<file path="src/rtl/od_line_receiver.sv">
// od_line_receiver: receive side of an open-drain single-wire link. It samples the resolved line,
//   decodes pulse-width bits into bytes (LSB first), detects bus resets, and buffers one byte.
// Latency: the line is seen SYNC_STAGES cycles late; a byte or reset indication appears
//   SYNC_STAGES+1 cycles after the line is released.
// Backpressure: one-entry valid/ready buffer. A byte that completes while the buffer is full
//   and not being drained is dropped, and the sticky overrun_o is set.
//
// Ports:
//   clk, rst_n        clock and asynchronous active-low reset
//   line              resolved bus line; only a hard 0 counts as low (1/z/x read as released)
//   data_o, valid_o   buffered byte and its valid flag
//   ready_i           consumer accept
//   rst_det_o         1-cycle pulse on a decoded bus reset
//   frame_err_o       1-cycle pulse when idle timeout aborts a partial byte
//   overrun_o         sticky byte-dropped flag, cleared only by rst_n
//   pd_o              presence pull-down request (only when OD_RX_PRESENCE_EN is defined)
//
// Optional feature macro: OD_RX_PRESENCE_EN (presence pulse after a bus reset).

module od_line_receiver #(
  parameter int SYNC_STAGES  = 2,
  parameter int MIN_LOW      = 2,
  parameter int BIT_THRESH   = 8,
  parameter int RESET_MIN    = 48,
  parameter int IDLE_TIMEOUT = 64,
  parameter int PRESENCE_DLY = 8,
  parameter int PRESENCE_LEN = 24
) (
  input  logic       clk,
  input  logic       rst_n,
  input  logic       line,
  output logic [7:0] data_o,
  output logic       valid_o,
  input  logic       ready_i,
  output logic       rst_det_o,
  output logic       frame_err_o,
  output logic       overrun_o
`ifdef OD_RX_PRESENCE_EN
  ,
  output logic       pd_o
`endif
);

  // One shared counter serves every state, so size it for the largest limit.
  localparam int MAX_A   = (RESET_MIN + 1 > IDLE_TIMEOUT) ? RESET_MIN + 1 : IDLE_TIMEOUT;
  localparam int MAX_B   = (PRESENCE_DLY > PRESENCE_LEN) ? PRESENCE_DLY : PRESENCE_LEN;
  localparam int CNT_MAX = (MAX_A > MAX_B) ? MAX_A : MAX_B;
  localparam int CW      = $clog2(CNT_MAX + 1);

  localparam logic [2:0] ST_IDLE      = 3'd0;
  localparam logic [2:0] ST_LOW       = 3'd1;
  localparam logic [2:0] ST_HIGH      = 3'd2;
`ifdef OD_RX_PRESENCE_EN
  localparam logic [2:0] ST_PRES_WAIT = 3'd3;
  localparam logic [2:0] ST_PRES      = 3'd4;
`endif

  logic [2:0]             state;
  logic [CW-1:0]          cnt;
  logic [2:0]             bitcnt;
  logic [7:0]             shreg;
  logic [SYNC_STAGES-1:0] sync_q;
  logic                   line_q;

  logic          line_bit;
  logic          line_s;
  logic          fall;
  logic          rise;
  logic [CW-1:0] width;
  logic          is_glitch;
  logic          is_busrst;
  logic          bit_val;
  logic          bit_ev;
  logic          byte_done;
  logic [7:0]    new_byte;

  // Anything other than a hard 0 is treated as the pulled-up, released line.
  assign line_bit = (line === 1'b0) ? 1'b0 : 1'b1;

  always_ff @(posedge clk or negedge rst_n) begin
    if (!rst_n) begin
      sync_q <= '1;
      line_q <= 1'b1;
    end else begin
      sync_q <= {sync_q[SYNC_STAGES-2:0], line_bit};
      line_q <= sync_q[SYNC_STAGES-1];
    end
  end

  assign line_s = sync_q[SYNC_STAGES-1];
  assign fall   = line_q & ~line_s;
  assign rise   = ~line_q & line_s;

  // cnt is cleared on the cycle the low is first seen, so the width including the
  // current (last low) cycle is cnt+1. That makes width equal the raw low duration.
  assign width     = cnt + CW'(1);
  assign is_glitch = (width < CW'(MIN_LOW));
  assign is_busrst = (width >= CW'(RESET_MIN));
  assign bit_val   = (width < CW'(BIT_THRESH));
  assign bit_ev    = (state == ST_LOW) && rise && !is_glitch && !is_busrst;
  assign byte_done = bit_ev && (bitcnt == 3'd7);
  assign new_byte  = {bit_val, shreg[7:1]};

  always_ff @(posedge clk or negedge rst_n) begin
    if (!rst_n) begin
      state       <= ST_IDLE;
      cnt         <= '0;
      bitcnt      <= 3'd0;
      shreg       <= 8'h00;
      rst_det_o   <= 1'b0;
      frame_err_o <= 1'b0;
    end else begin
      rst_det_o   <= 1'b0;
      frame_err_o <= 1'b0;
      case (state)
        ST_IDLE: begin
          if (fall) begin
            state <= ST_LOW;
            cnt   <= '0;
          end
        end
        ST_LOW: begin
          if (rise) begin
            state <= ST_HIGH;
            cnt   <= '0;
            if (is_busrst) begin
              rst_det_o <= 1'b1;
              bitcnt    <= 3'd0;
              shreg     <= 8'h00;
`ifdef OD_RX_PRESENCE_EN
              state     <= ST_PRES_WAIT;
`endif
            end else if (!is_glitch) begin
              shreg  <= new_byte;
              bitcnt <= bitcnt + 3'd1;  // wraps to 0 on the 8th bit
            end
          end else if (cnt < CW'(RESET_MIN)) begin
            cnt <= cnt + CW'(1);
          end
        end
        ST_HIGH: begin
          if (fall) begin
            state <= ST_LOW;
            cnt   <= '0;
          end else if (cnt >= CW'(IDLE_TIMEOUT - 1)) begin
            state <= ST_IDLE;
            cnt   <= '0;
            if (bitcnt != 3'd0) begin
              frame_err_o <= 1'b1;
              bitcnt      <= 3'd0;
              shreg       <= 8'h00;
            end
          end else begin
            cnt <= cnt + CW'(1);
          end
        end
`ifdef OD_RX_PRESENCE_EN
        // Our own pull-down shows up on the line, so edges are ignored here.
        ST_PRES_WAIT: begin
          if (cnt >= CW'(PRESENCE_DLY - 1)) begin
            state <= ST_PRES;
            cnt   <= '0;
          end else begin
            cnt <= cnt + CW'(1);
          end
        end
        ST_PRES: begin
          if (cnt >= CW'(PRESENCE_LEN - 1)) begin
            state <= ST_HIGH;
            cnt   <= '0;
          end else begin
            cnt <= cnt + CW'(1);
          end
        end
`endif
        default: begin
          state <= ST_IDLE;
          cnt   <= '0;
        end
      endcase
    end
  end

`ifdef OD_RX_PRESENCE_EN
  assign pd_o = (state == ST_PRES);
`endif

  // One-entry output buffer. A drain and a load in the same cycle keep valid_o high.
  always_ff @(posedge clk or negedge rst_n) begin
    if (!rst_n) begin
      valid_o   <= 1'b0;
      data_o    <= 8'h00;
      overrun_o <= 1'b0;
    end else begin
      if (valid_o && ready_i) begin
        valid_o <= 1'b0;
      end
      if (byte_done) begin
        if (!valid_o || ready_i) begin
          data_o  <= new_byte;
          valid_o <= 1'b1;
        end else begin
          overrun_o <= 1'b1;
        end
      end
    end
  end

endmodule

</file>
<file path="config.mk">
export PLATFORM = ihp-sg13g2
export DESIGN_NAME = od_line_receiver
export DESIGN_NICKNAME = d
export VERILOG_FILES = /design/src/rtl/od_line_receiver.sv
export SDC_FILE = /design/constraint.sdc
export NUM_CORES = 1
export LEC_CHECK = 0
export BUFFER_PORTS_ARGS = -buffer_cell sg13g2_buf_2
export CELL_PAD_IN_SITES_DETAIL_PLACEMENT = 1
export CELL_PAD_IN_SITES_GLOBAL_PLACEMENT = 2
export CORE_ASPECT_RATIO = 1.5
export CORE_MARGIN = 25
export CORE_UTILIZATION = 40
export CTS_CLUSTER_DIAMETER = 150
export DETAILED_ROUTE_END_ITERATION = 10
export PLACE_DENSITY_LB_ADDON = 0.1
export SYNTH_ARGS = -nofsm -noshare
export SYNTH_HDL_FRONTEND = slang
export SYNTH_SLANG_ARGS = --single-unit
</file>
<file path="constraint.sdc">
create_clock -name clk -period 1.6 [get_ports clk]
set_input_delay 0.32 -clock clk [delete_from_list [all_inputs] [get_ports clk]]
set_output_delay 0.32 -clock clk [all_outputs]
set_load 0.02 [all_outputs]
</file>
==> flow_summary.toml, run 1 <==
[power]
p_leak_nw = 239
vdd_drop_max_mv = 3.49
p_per_area_nw_per_um2 = 715
totalPowerFinal_w = 0.00238

[timing]
tightest_slew_ps = 357
finalSetupTns_ps = 0
hold_viol_final = 0
drv_fanout = 0
relSlewSlack = 0.858
drv_slew = 0
fin_skew_ps = 8.34
setup_ws_ps = 159
fmax_mhz = 694
final-setup-viol-count = 0
rsz0062_at_grt = "false"
post-route-period-util = 0.901
min_period_ps = 1440

[clock_network]
cts_root_buf = "buf_4"
hold_buffers = 0
clkTransAtPathRegs_ps = 40
postCtsSetupBuffers = 0
post_cts_resized = 0
cts_tree = "done"
clkLatencyLatePin_ps = 230
clock_sinks = 34
cts_buffer_depth = 2
numCtsBuffers = 9
htreeDepth = 3

[setup_path]
cp.arrival_ps = 1550
crit_start = "sync_q[1]$_DFF_PN1_"
r2r_cells = 6
crit_fanout = 8
timing_worst_setup_path_type = "reg2reg"
setup.worst_path.end = "data_o[3]$_DFFE_PN0P_"
start_kind = "flip-flop"
slowest_stage = "buf_1"
reg2reg_from = "sync_q[1]$_DFF_PN1_"
critical_path.cell_chain = "nand2b_1, nor4_1, nand4_1, nor2b_1, buf_1, mux2_1"
reg2reg_to = "data_o[3]$_DFFE_PN0P_"
rrSetupSlack_ps = 160
critPathMaxStageDelay_ps = 240
cp-end-kind = "flip-flop"
worstPathRequired_ps = 1710

[logic_synthesis]
synth-seq-area-share = 0.549
syn_avg_cell_area_um2 = 18.4
synthDistinctLibCells = 31
yosys_register_bits = 34
syn_inst = 165
synthesis.area_um2 = 3040
yosys_warnings = 1
synth_nets = 169

[hold_path]
min_path_type = "reg2reg"

[routing]
drt.antenna.violating_nets = 0
drtPass1Iterations = 4
routedWlPerCell_um = 27.7
vias_per_cell = 6.27
drt_iter0_drc = 75
wl_mm = 5.66
via_count = 1280
route.detailed.drc = 0

[die]
die_height_um = 157
taps = 0
io-pin-count = 16
start_util = 0.422
core_area_um2 = 7200
dieWidth_um = 121
dieArea_um2 = 19000
rows = 27

[place]
place_congestion = 0.493
pre_cts_ws_ps = 153
port_buffers = 15
place_inst = 189
dpl.hpwl_mm = 4.29
placed_area_um2 = 3160

[layout]
stdcell_count = 204
final_area_um2 = 3330
final_common_cell = "dfrbpq_1"
n_antenna_cell = 0
drive_above_1_share = 0.157
syn_to_final_growth_pct = 9.62
nets = 204
layout_common_cells = "34 x dfrbpq_1, 26 x o21ai_1, 17 x inv_1, 17 x nand2_1"

[grt]
antenna_found_initial = 0
grt_usage = 0.0455
grt_first_pass_wirelength_mm = 9.09
grt_pass1_vias = 1373
overflow = 0
grt_max_degree = 9

[run]
max-cap-violations = 0

[status]
outcome = "complete, no violations"
layout make-up:
class | count | area (um2)
clock buffer | 9 | 131
clock inverter | 6 | 32.7
fill | 502 | 3870
inverter | 11 | 59.9
multi-input combinational | 114 | 1190
sequential | 34 | 1670
timing repair buffer | 30 | 245
kinds of logic after synthesis:
kind of cell | after synthesis | share of synthesized area
multiplexers | 11 | 0.0664
XOR/XNOR | 2 | 0.00956
AND/OR/NAND/NOR | 59 | 0.179
flip-flops | 34 | 0.549
buffers and inverters | 17 | 0.0580
AO/OA/AOI/OAI | 42 | 0.138
worst max-delay path, delay by kind of cell, from the launching register on:
kind | cells | cell delay, ps
simple gates | 4 | 670
flops | 1 | 200
mux | 1 | 220
buf+inv | 1 | 240
cell usage after synthesis:
| library cell | count | area (um2) |
|---|---|---|
| a21oi_1 | 6 | 54.4 |
| and4_2 | 1 | 16.3 |
| xnor2_1 | 2 | 29.0 |
| nor2b_1 | 5 | 45.4 |
| mux2_1 | 10 | 181 |
| or2_2 | 2 | 21.8 |
| mux2_2 | 1 | 20.0 |
| inv_1 | 11 | 59.9 |
| nand2b_1 | 5 | 45.4 |
| a22oi_1 | 3 | 32.5 |
| or2_1 | 2 | 18.1 |
| and2_1 | 2 | 18.1 |
| a21o_2 | 1 | 14.5 |
| a21oi_2 | 1 | 14.5 |
| a221oi_1 | 2 | 29.0 |
| nand3_1 | 6 | 54.4 |
| buf_8 | 4 | 94.3 |
| nand2_1 | 17 | 123 |
| nand3b_1 | 2 | 25.4 |
| nand4_1 | 3 | 32.7 |
| nor2_1 | 4 | 29.0 |
| buf_4 | 1 | 14.5 |
| nor3_1 | 3 | 27.2 |
| o21ai_1 | 26 | 236 |
| nor2b_2 | 1 | 12.7 |
| dfrbpq_1 | 34 | 1670 |
| or4_2 | 1 | 16.3 |
| a21o_1 | 3 | 38.1 |
| nor4_1 | 3 | 32.7 |
| and3_1 | 2 | 25.4 |
| buf_1 | 1 | 7.26 |
worst min-delay path by stage:
| stage | start | end | slack, ps | cells past startpoint |
|---|---|---|---|---|
| 2_1_floorplan | sync_q[0]$_DFF_PN1_ | sync_q[1]$_DFF_PN1_ | 180 | 0 |
| 3_3_place_gp | sync_q[0]$_DFF_PN1_ | sync_q[1]$_DFF_PN1_ | 190 | 0 |
| 3_5_place_dp | sync_q[0]$_DFF_PN1_ | sync_q[1]$_DFF_PN1_ | 190 | 0 |
| 4_1_cts | line | sync_q[0]$_DFF_PN1_ | 190 | 2 |
| 5_1_grt | line | sync_q[0]$_DFF_PN1_ | 190 | 2 |
| 6_report | sync_q[0]$_DFF_PN1_ | sync_q[1]$_DFF_PN1_ | 200 | 0 |
power by group:
| part | total [W] | switching [W] | internal, W |
|---|---|---|---|
| Combinational | 0.000480 | 0.000280 | 0.000200 |
| Clock | 0.000432 | 0.000214 | 0.000217 |
| Sequential | 0.00147 | 0.000105 | 0.00136 |
stage by stage:
stage / utilization / hold slack [ps]
floorplan: - / 184
CTS: 0.462 / 192
finish: 0.462 / 200
global placement: 0.439 / 189
detailed placement: 0.439 / 189
global route: 0.462 / 186
flip-flops by register name (all words and copies together) (netlist names):
register / flops
frame_err_o: 1
rst_det_o: 1
state: 2
cnt: 7
valid_o: 1
bitcnt: 3
line_q: 1
overrun_o: 1
sync_q: 2
data_o: 8
shreg: 7
layer usage:
metal   vias to the layer above  GRT usage  wire length, um
Metal5                        -          0                0
Metal4                        0    0.00125              132
Metal3                       16     0.0592             2060
Metal2                      582      0.130             3460
Metal1                      682          -                -
Note: power is estimated with default switching activity, not from simulation.
==> run 2, diff against run 1 <==
PLACE_DENSITY = 0.81   (was unset)
PLACE_DENSITY_LB_ADDON = unset   (was 0.1)
==> run 2 against run 1 <==
Sequential share of layout area up 0.22 points. Critical path depth stayed put. Power decreased by 0.96%. Critical endpoint is now data_o[6]$_DFFE_PN0P_. Maximum frequency up 0.94%. Combinational power fell by 2%. Flip-flop and latch count unchanged.
==> flow_summary.toml, run 2 (synthesis gave the netlist of run 1 again) <==
[timing]
min_period_ps = 1430
final-setup-viol-count = 0
fmax_mhz = 700
rsz0062_at_grt = "false"
post-route-period-util = 0.892
fin_hold_ws_ps = 200
hold_viol_final = 0
fin_skew_ps = 4.40
drv_slew = 0
setup_ws_ps = 172
drv_fanout = 0
relSlewSlack = 0.858
finalSetupTns_ps = 0
tightest_slew_ps = 357

[power]
p_per_area_nw_per_um2 = 711
totalPowerFinal_w = 0.00236
vdd_drop_max_mv = 3.30
p_leak_nw = 239

[die]
core_area_um2 = 7200
dieArea_um2 = 19000
start_util = 0.422
io-pin-count = 16
die_height_um = 157
dieWidth_um = 121
taps = 0
rows = 27

[setup_path]
timing_worst_setup_path_type = "reg2reg"
cp.arrival_ps = 1530
cp-end-kind = "flip-flop"
rrSetupSlack_ps = 170
start_kind = "flip-flop"
slowest_stage = "buf_1"
crit_fanout = 8
r2r_cells = 6
reg2reg_from = "sync_q[1]$_DFF_PN1_"
reg2reg_to = "data_o[6]$_DFFE_PN0P_"
worstPathRequired_ps = 1700
crit_start = "sync_q[1]$_DFF_PN1_"
critical_path.cell_chain = "nand2b_1, nor4_1, nand4_1, nor2b_1, buf_1, mux2_1"
critPathMaxStageDelay_ps = 230
setup.worst_path.end = "data_o[6]$_DFFE_PN0P_"

[routing]
drt.antenna.violating_nets = 0
routedWlPerCell_um = 27.2
via_count = 1315
drt-metal2-wl_mm = 3.31
route.detailed.drc = 0
dr_wl_metal3_mm = 2.01
wl_mm = 5.49
vias_per_cell = 6.51
drt_iter0_drc = 93
drtPass1Iterations = 4
route.metal4.wl_um = 166

[place]
pre_cts_ws_ps = 178
dpl.hpwl_mm = 4.25
port_buffers = 15
place_inst = 187
place_congestion = 0.502

[status]
outcome = "complete, no violations"

[clock_network]
post_cts_resized = 0
numCtsBuffers = 9
clock_sinks = 34
clkLatencyLatePin_ps = 220
cts_buffer_depth = 2
htreeDepth = 3
clkTransAtPathRegs_ps = 40
postCtsSetupBuffers = 0
hold_buffers = 0
cts_tree = "done"
cts_root_buf = "buf_4"

[grt]
overflow = 0
grt_pass1_vias = 1393
grt_first_pass_wirelength_mm = 8.96
antenna_found_initial = 0
grt_max_degree = 9
grt_usage = 0.0441

[layout]
largest_register = "data_o"
n_antenna_cell = 0
reg.largest.list = "data_o: 8 flops, cnt: 7 flops, shreg: 7 flops"
stdcell_count = 202
drive_above_1_share = 0.158
final_common_cell = "dfrbpq_1"
layout_common_cells = "34 x dfrbpq_1, 26 x o21ai_1, 17 x inv_1, 17 x nand2_1, 15 x buf_2"
syn_to_final_growth_pct = 9.15
largest_register_ffs = 8
nets = 202

[run]
max-cap-violations = 0

[hold_path]
min_path_type = "in2reg"
-- run 2: cell count changes in the layout (fill, tap and decap cells not counted), sizes merged --
cell	delta
buf	-2
-- run 2: report_power, final --
part / switching (W) / total, W / internal (W)
logic: 0.000275 / 0.000472 / 0.000197
clock network: 0.000202 / 0.000419 / 0.000217
registers: 0.000103 / 0.00146 / 0.00136
-- run 2: worst min-delay path by stage --
stage	from	depth (start not counted)	to	slack (ps)
3_5_place_dp	sync_q[0]$_DFF_PN1_	0	sync_q[1]$_DFF_PN1_	200
5_1_grt	line	2	sync_q[0]$_DFF_PN1_	180
2_1_floorplan	sync_q[0]$_DFF_PN1_	0	sync_q[1]$_DFF_PN1_	180
4_1_cts	line	2	sync_q[0]$_DFF_PN1_	190
6_report	line	2	sync_q[0]$_DFF_PN1_	200
3_3_place_gp	sync_q[0]$_DFF_PN1_	0	sync_q[1]$_DFF_PN1_	190
-- run 2: final cells by class --
type | count | area (um2)
fillers | 507 | 3890
flip-flops and latches | 34 | 1670
multi-input cells | 114 | 1190
repair buffers | 28 | 230
clock buffers | 9 | 131
inverters | 11 | 59.9
clock inverters | 6 | 32.7
-- run 2: layer usage --
metal | vias up | track usage
Metal4 | 2 | 0
Metal3 | 32 | 0.0556
Metal2 | 603 | 0.129
Metal5 | - | 0
Metal1 | 678 | -
-- run 2: through the flow --
step                      utilization  instance area (um2)
after floorplan                     -                 3040
after global placement          0.437                 3150
after detailed placement        0.437                 3150
after CTS                       0.460                 3310
after global routing            0.460                 3310
final                           0.460                 3310
-- run 2: worst max-delay path, delay by kind of cell (launching register included) --
kind | cells | cell delay (ps)
muxes | 1 | 220
DFF | 1 | 200
buffers and inverters | 1 | 230
and+or+nand+nor | 4 | 650
==> run 3, diff against run 2 <==
SETUP_SLACK_MARGIN = 0.2   (was unset)
==> run 3 against run 2 <==
Worst setup slack improved by 120 ps. Combinational power is 6.4% higher. Flip-flop and latch count unchanged. Clock skew is 1.1 ps lower. Global-route usage unchanged. Register-to-register slack improved by 120 ps. Cell area rose by 2.2%. Maximum frequency is 9.0% higher. Non-clock buffer count increased by 6. Critical path depth up 1. Via count increased by 1.1%. Clock power about the same.
==> flow_summary.toml, run 3 (synthesis gave the netlist of run 1 again) <==
[status]
outcome = "complete, no violations"

[routing]
wl_mm = 5.51
drtPass1Iterations = 4
routedWlPerCell_um = 26.5
via_count = 1330
drt_iter0_drc = 101
vias_per_cell = 6.39
drt.antenna.violating_nets = 0
route.detailed.drc = 0

[clock_network]
cts_buffer_depth = 2
cts_tree = "done"
clock_sinks = 34
clkTransAtPathRegs_ps = 40
cts_root_buf = "buf_4"
numCtsBuffers = 9
htreeDepth = 3
clkLatencyLatePin_ps = 220

[setup_path]
timing_worst_setup_path_type = "reg2reg"
reg2reg_from = "cnt[3]$_DFFE_PN0P_"
rrSetupSlack_ps = 290
cp.arrival_ps = 1400
start_kind = "flip-flop"
crit_start = "cnt[3]$_DFFE_PN0P_"
worstPathRequired_ps = 1690
reg2reg_to = "shreg[2]$_DFFE_PN0P_"
r2r_cells = 7
cp-end-kind = "flip-flop"
crit_fanout = 6

[hold_path]
hold_depth = 2
min_path_type = "in2reg"
min_to = "sync_q[0]$_DFF_PN1_"
worstHoldStart = "line"

[place]
dpl.hpwl_mm = 4.25
port_buffers = 15
placed_area_um2 = 3150
place_congestion = 0.502

[die]
dieArea_um2 = 19000
io-pin-count = 16
taps = 0
dieWidth_um = 121
die_height_um = 157
rows = 27
core_area_um2 = 7200
start_util = 0.422

[layout]
n_antenna_cell = 0
reg.largest.list = "data_o: 8 flops, cnt: 7 flops, shreg: 7 flops"
final_area_um2 = 3390
final_util = 0.470
final_common_cell = "dfrbpq_1"
layout_common_cells = "33 x dfrbpq_1, 26 x o21ai_1, 19 x buf_2"
largest_register_ffs = 8
syn_to_final_growth_pct = 11.5
largest_register = "data_o"
nets = 208
nFillCells = 506
drive_above_1_share = 0.188

[power]
p_int_w = 0.00180
power.share.clock = 0.175
power_switching_share = 0.246
vdd_drop_max_mv = 3.31
power.share.sequential = 0.614
comb_power_share = 0.210
p_per_area_nw_per_um2 = 705
totalPowerFinal_w = 0.00239
power_switching_w = 0.000588
p_leak_nw = 234

[grt]
antenna_found_initial = 0
grt_max_degree = 9
overflow = 0
grt_pass1_vias = 1393
grt_usage = 0.0441
grt_first_pass_wirelength_mm = 8.96

[timing]
tightest_slew_ps = 357
min_period_ps = 1310
drv_fanout = 0
drv_slew = 0
rsz0062_at_grt = "true"
fin_skew_ps = 3.33
post-route-period-util = 0.819
final-setup-viol-count = 0
fmax_mhz = 764
finalSetupTns_ps = 0
hold_viol_final = 0
relSlewSlack = 0.858

[run]
max-cap-violations = 0
==> run 3: worst max-delay path: stages (launching register included) <==
cell	delay, ps
dfrbpq_1	250
nand4_1	220
buf_1	120
mux2_2	160
a21oi_2	130
buf_2	140
nand2_1	70
o21ai_1	90
==> run 3: final cells by class <==
cell class,instances,area [um2],share of cell area
repair buffers,34,298,0.0879
inverters,11,59.9,0.0177
clock buffers,9,131,0.0386
flip-flops and latches,34,1670,0.492
multi-input cells,114,1200,0.354
clock inverters,6,32.7,0.00965
==> run 3: worst max path at each step <==
stage	end	slack, ps
after floorplan	shreg[7]$_DFFE_PN0P_	380
after global placement	data_o[7]$_DFFE_PN0P_	240
after detailed placement	data_o[6]$_DFFE_PN0P_	180
after CTS	bitcnt[0]$_DFFE_PN0P_	220
after global routing	shreg[2]$_DFFE_PN0P_	160
final	shreg[2]$_DFFE_PN0P_	290
==> run 3: metal layers <==
| layer | vias up | wire length [um] | global-route usage |
|---|---|---|---|
| Metal5 | - | 0 | 0 |
| Metal4 | 0 | 39 | 0 |
| Metal2 | 626 | 3440 | 0.129 |
| Metal1 | 690 | - | - |
| Metal3 | 14 | 2030 | 0.0556 |
==> run 3: power groups by stage <==
stage	Clock [W]	Combinational (W)	Sequential [W]
2_1_floorplan	0	0.000357	0.00147
3_3_place_gp	0	0.000460	0.00147
3_5_place_dp	0	0.000478	0.00148
4_1_cts	0.000434	0.000481	0.00147
5_1_grt	0.000471	0.000561	0.00149
6_report	0.000419	0.000502	0.00147
==> run 3: repair_timing <==
action,in CTS,in global routing
pin swaps,0,4
setup buffers,0,6
setup endpoints to repair,8,20
gates resized for setup,1,5
hold buffers,0,0
==> run 3: per-stage QoR <==
| step | setup slack (ps) | std cells | hold slack [ps] |
|---|---|---|---|
| after floorplan | 380 | 165 | 184 |
| after global placement | 236 | 187 | 185 |
| after detailed placement | 178 | 187 | 200 |
| after CTS | 221 | 202 | 191 |
| after global routing | 158 | 208 | 183 |
| final | 290 | 208 | 199 |
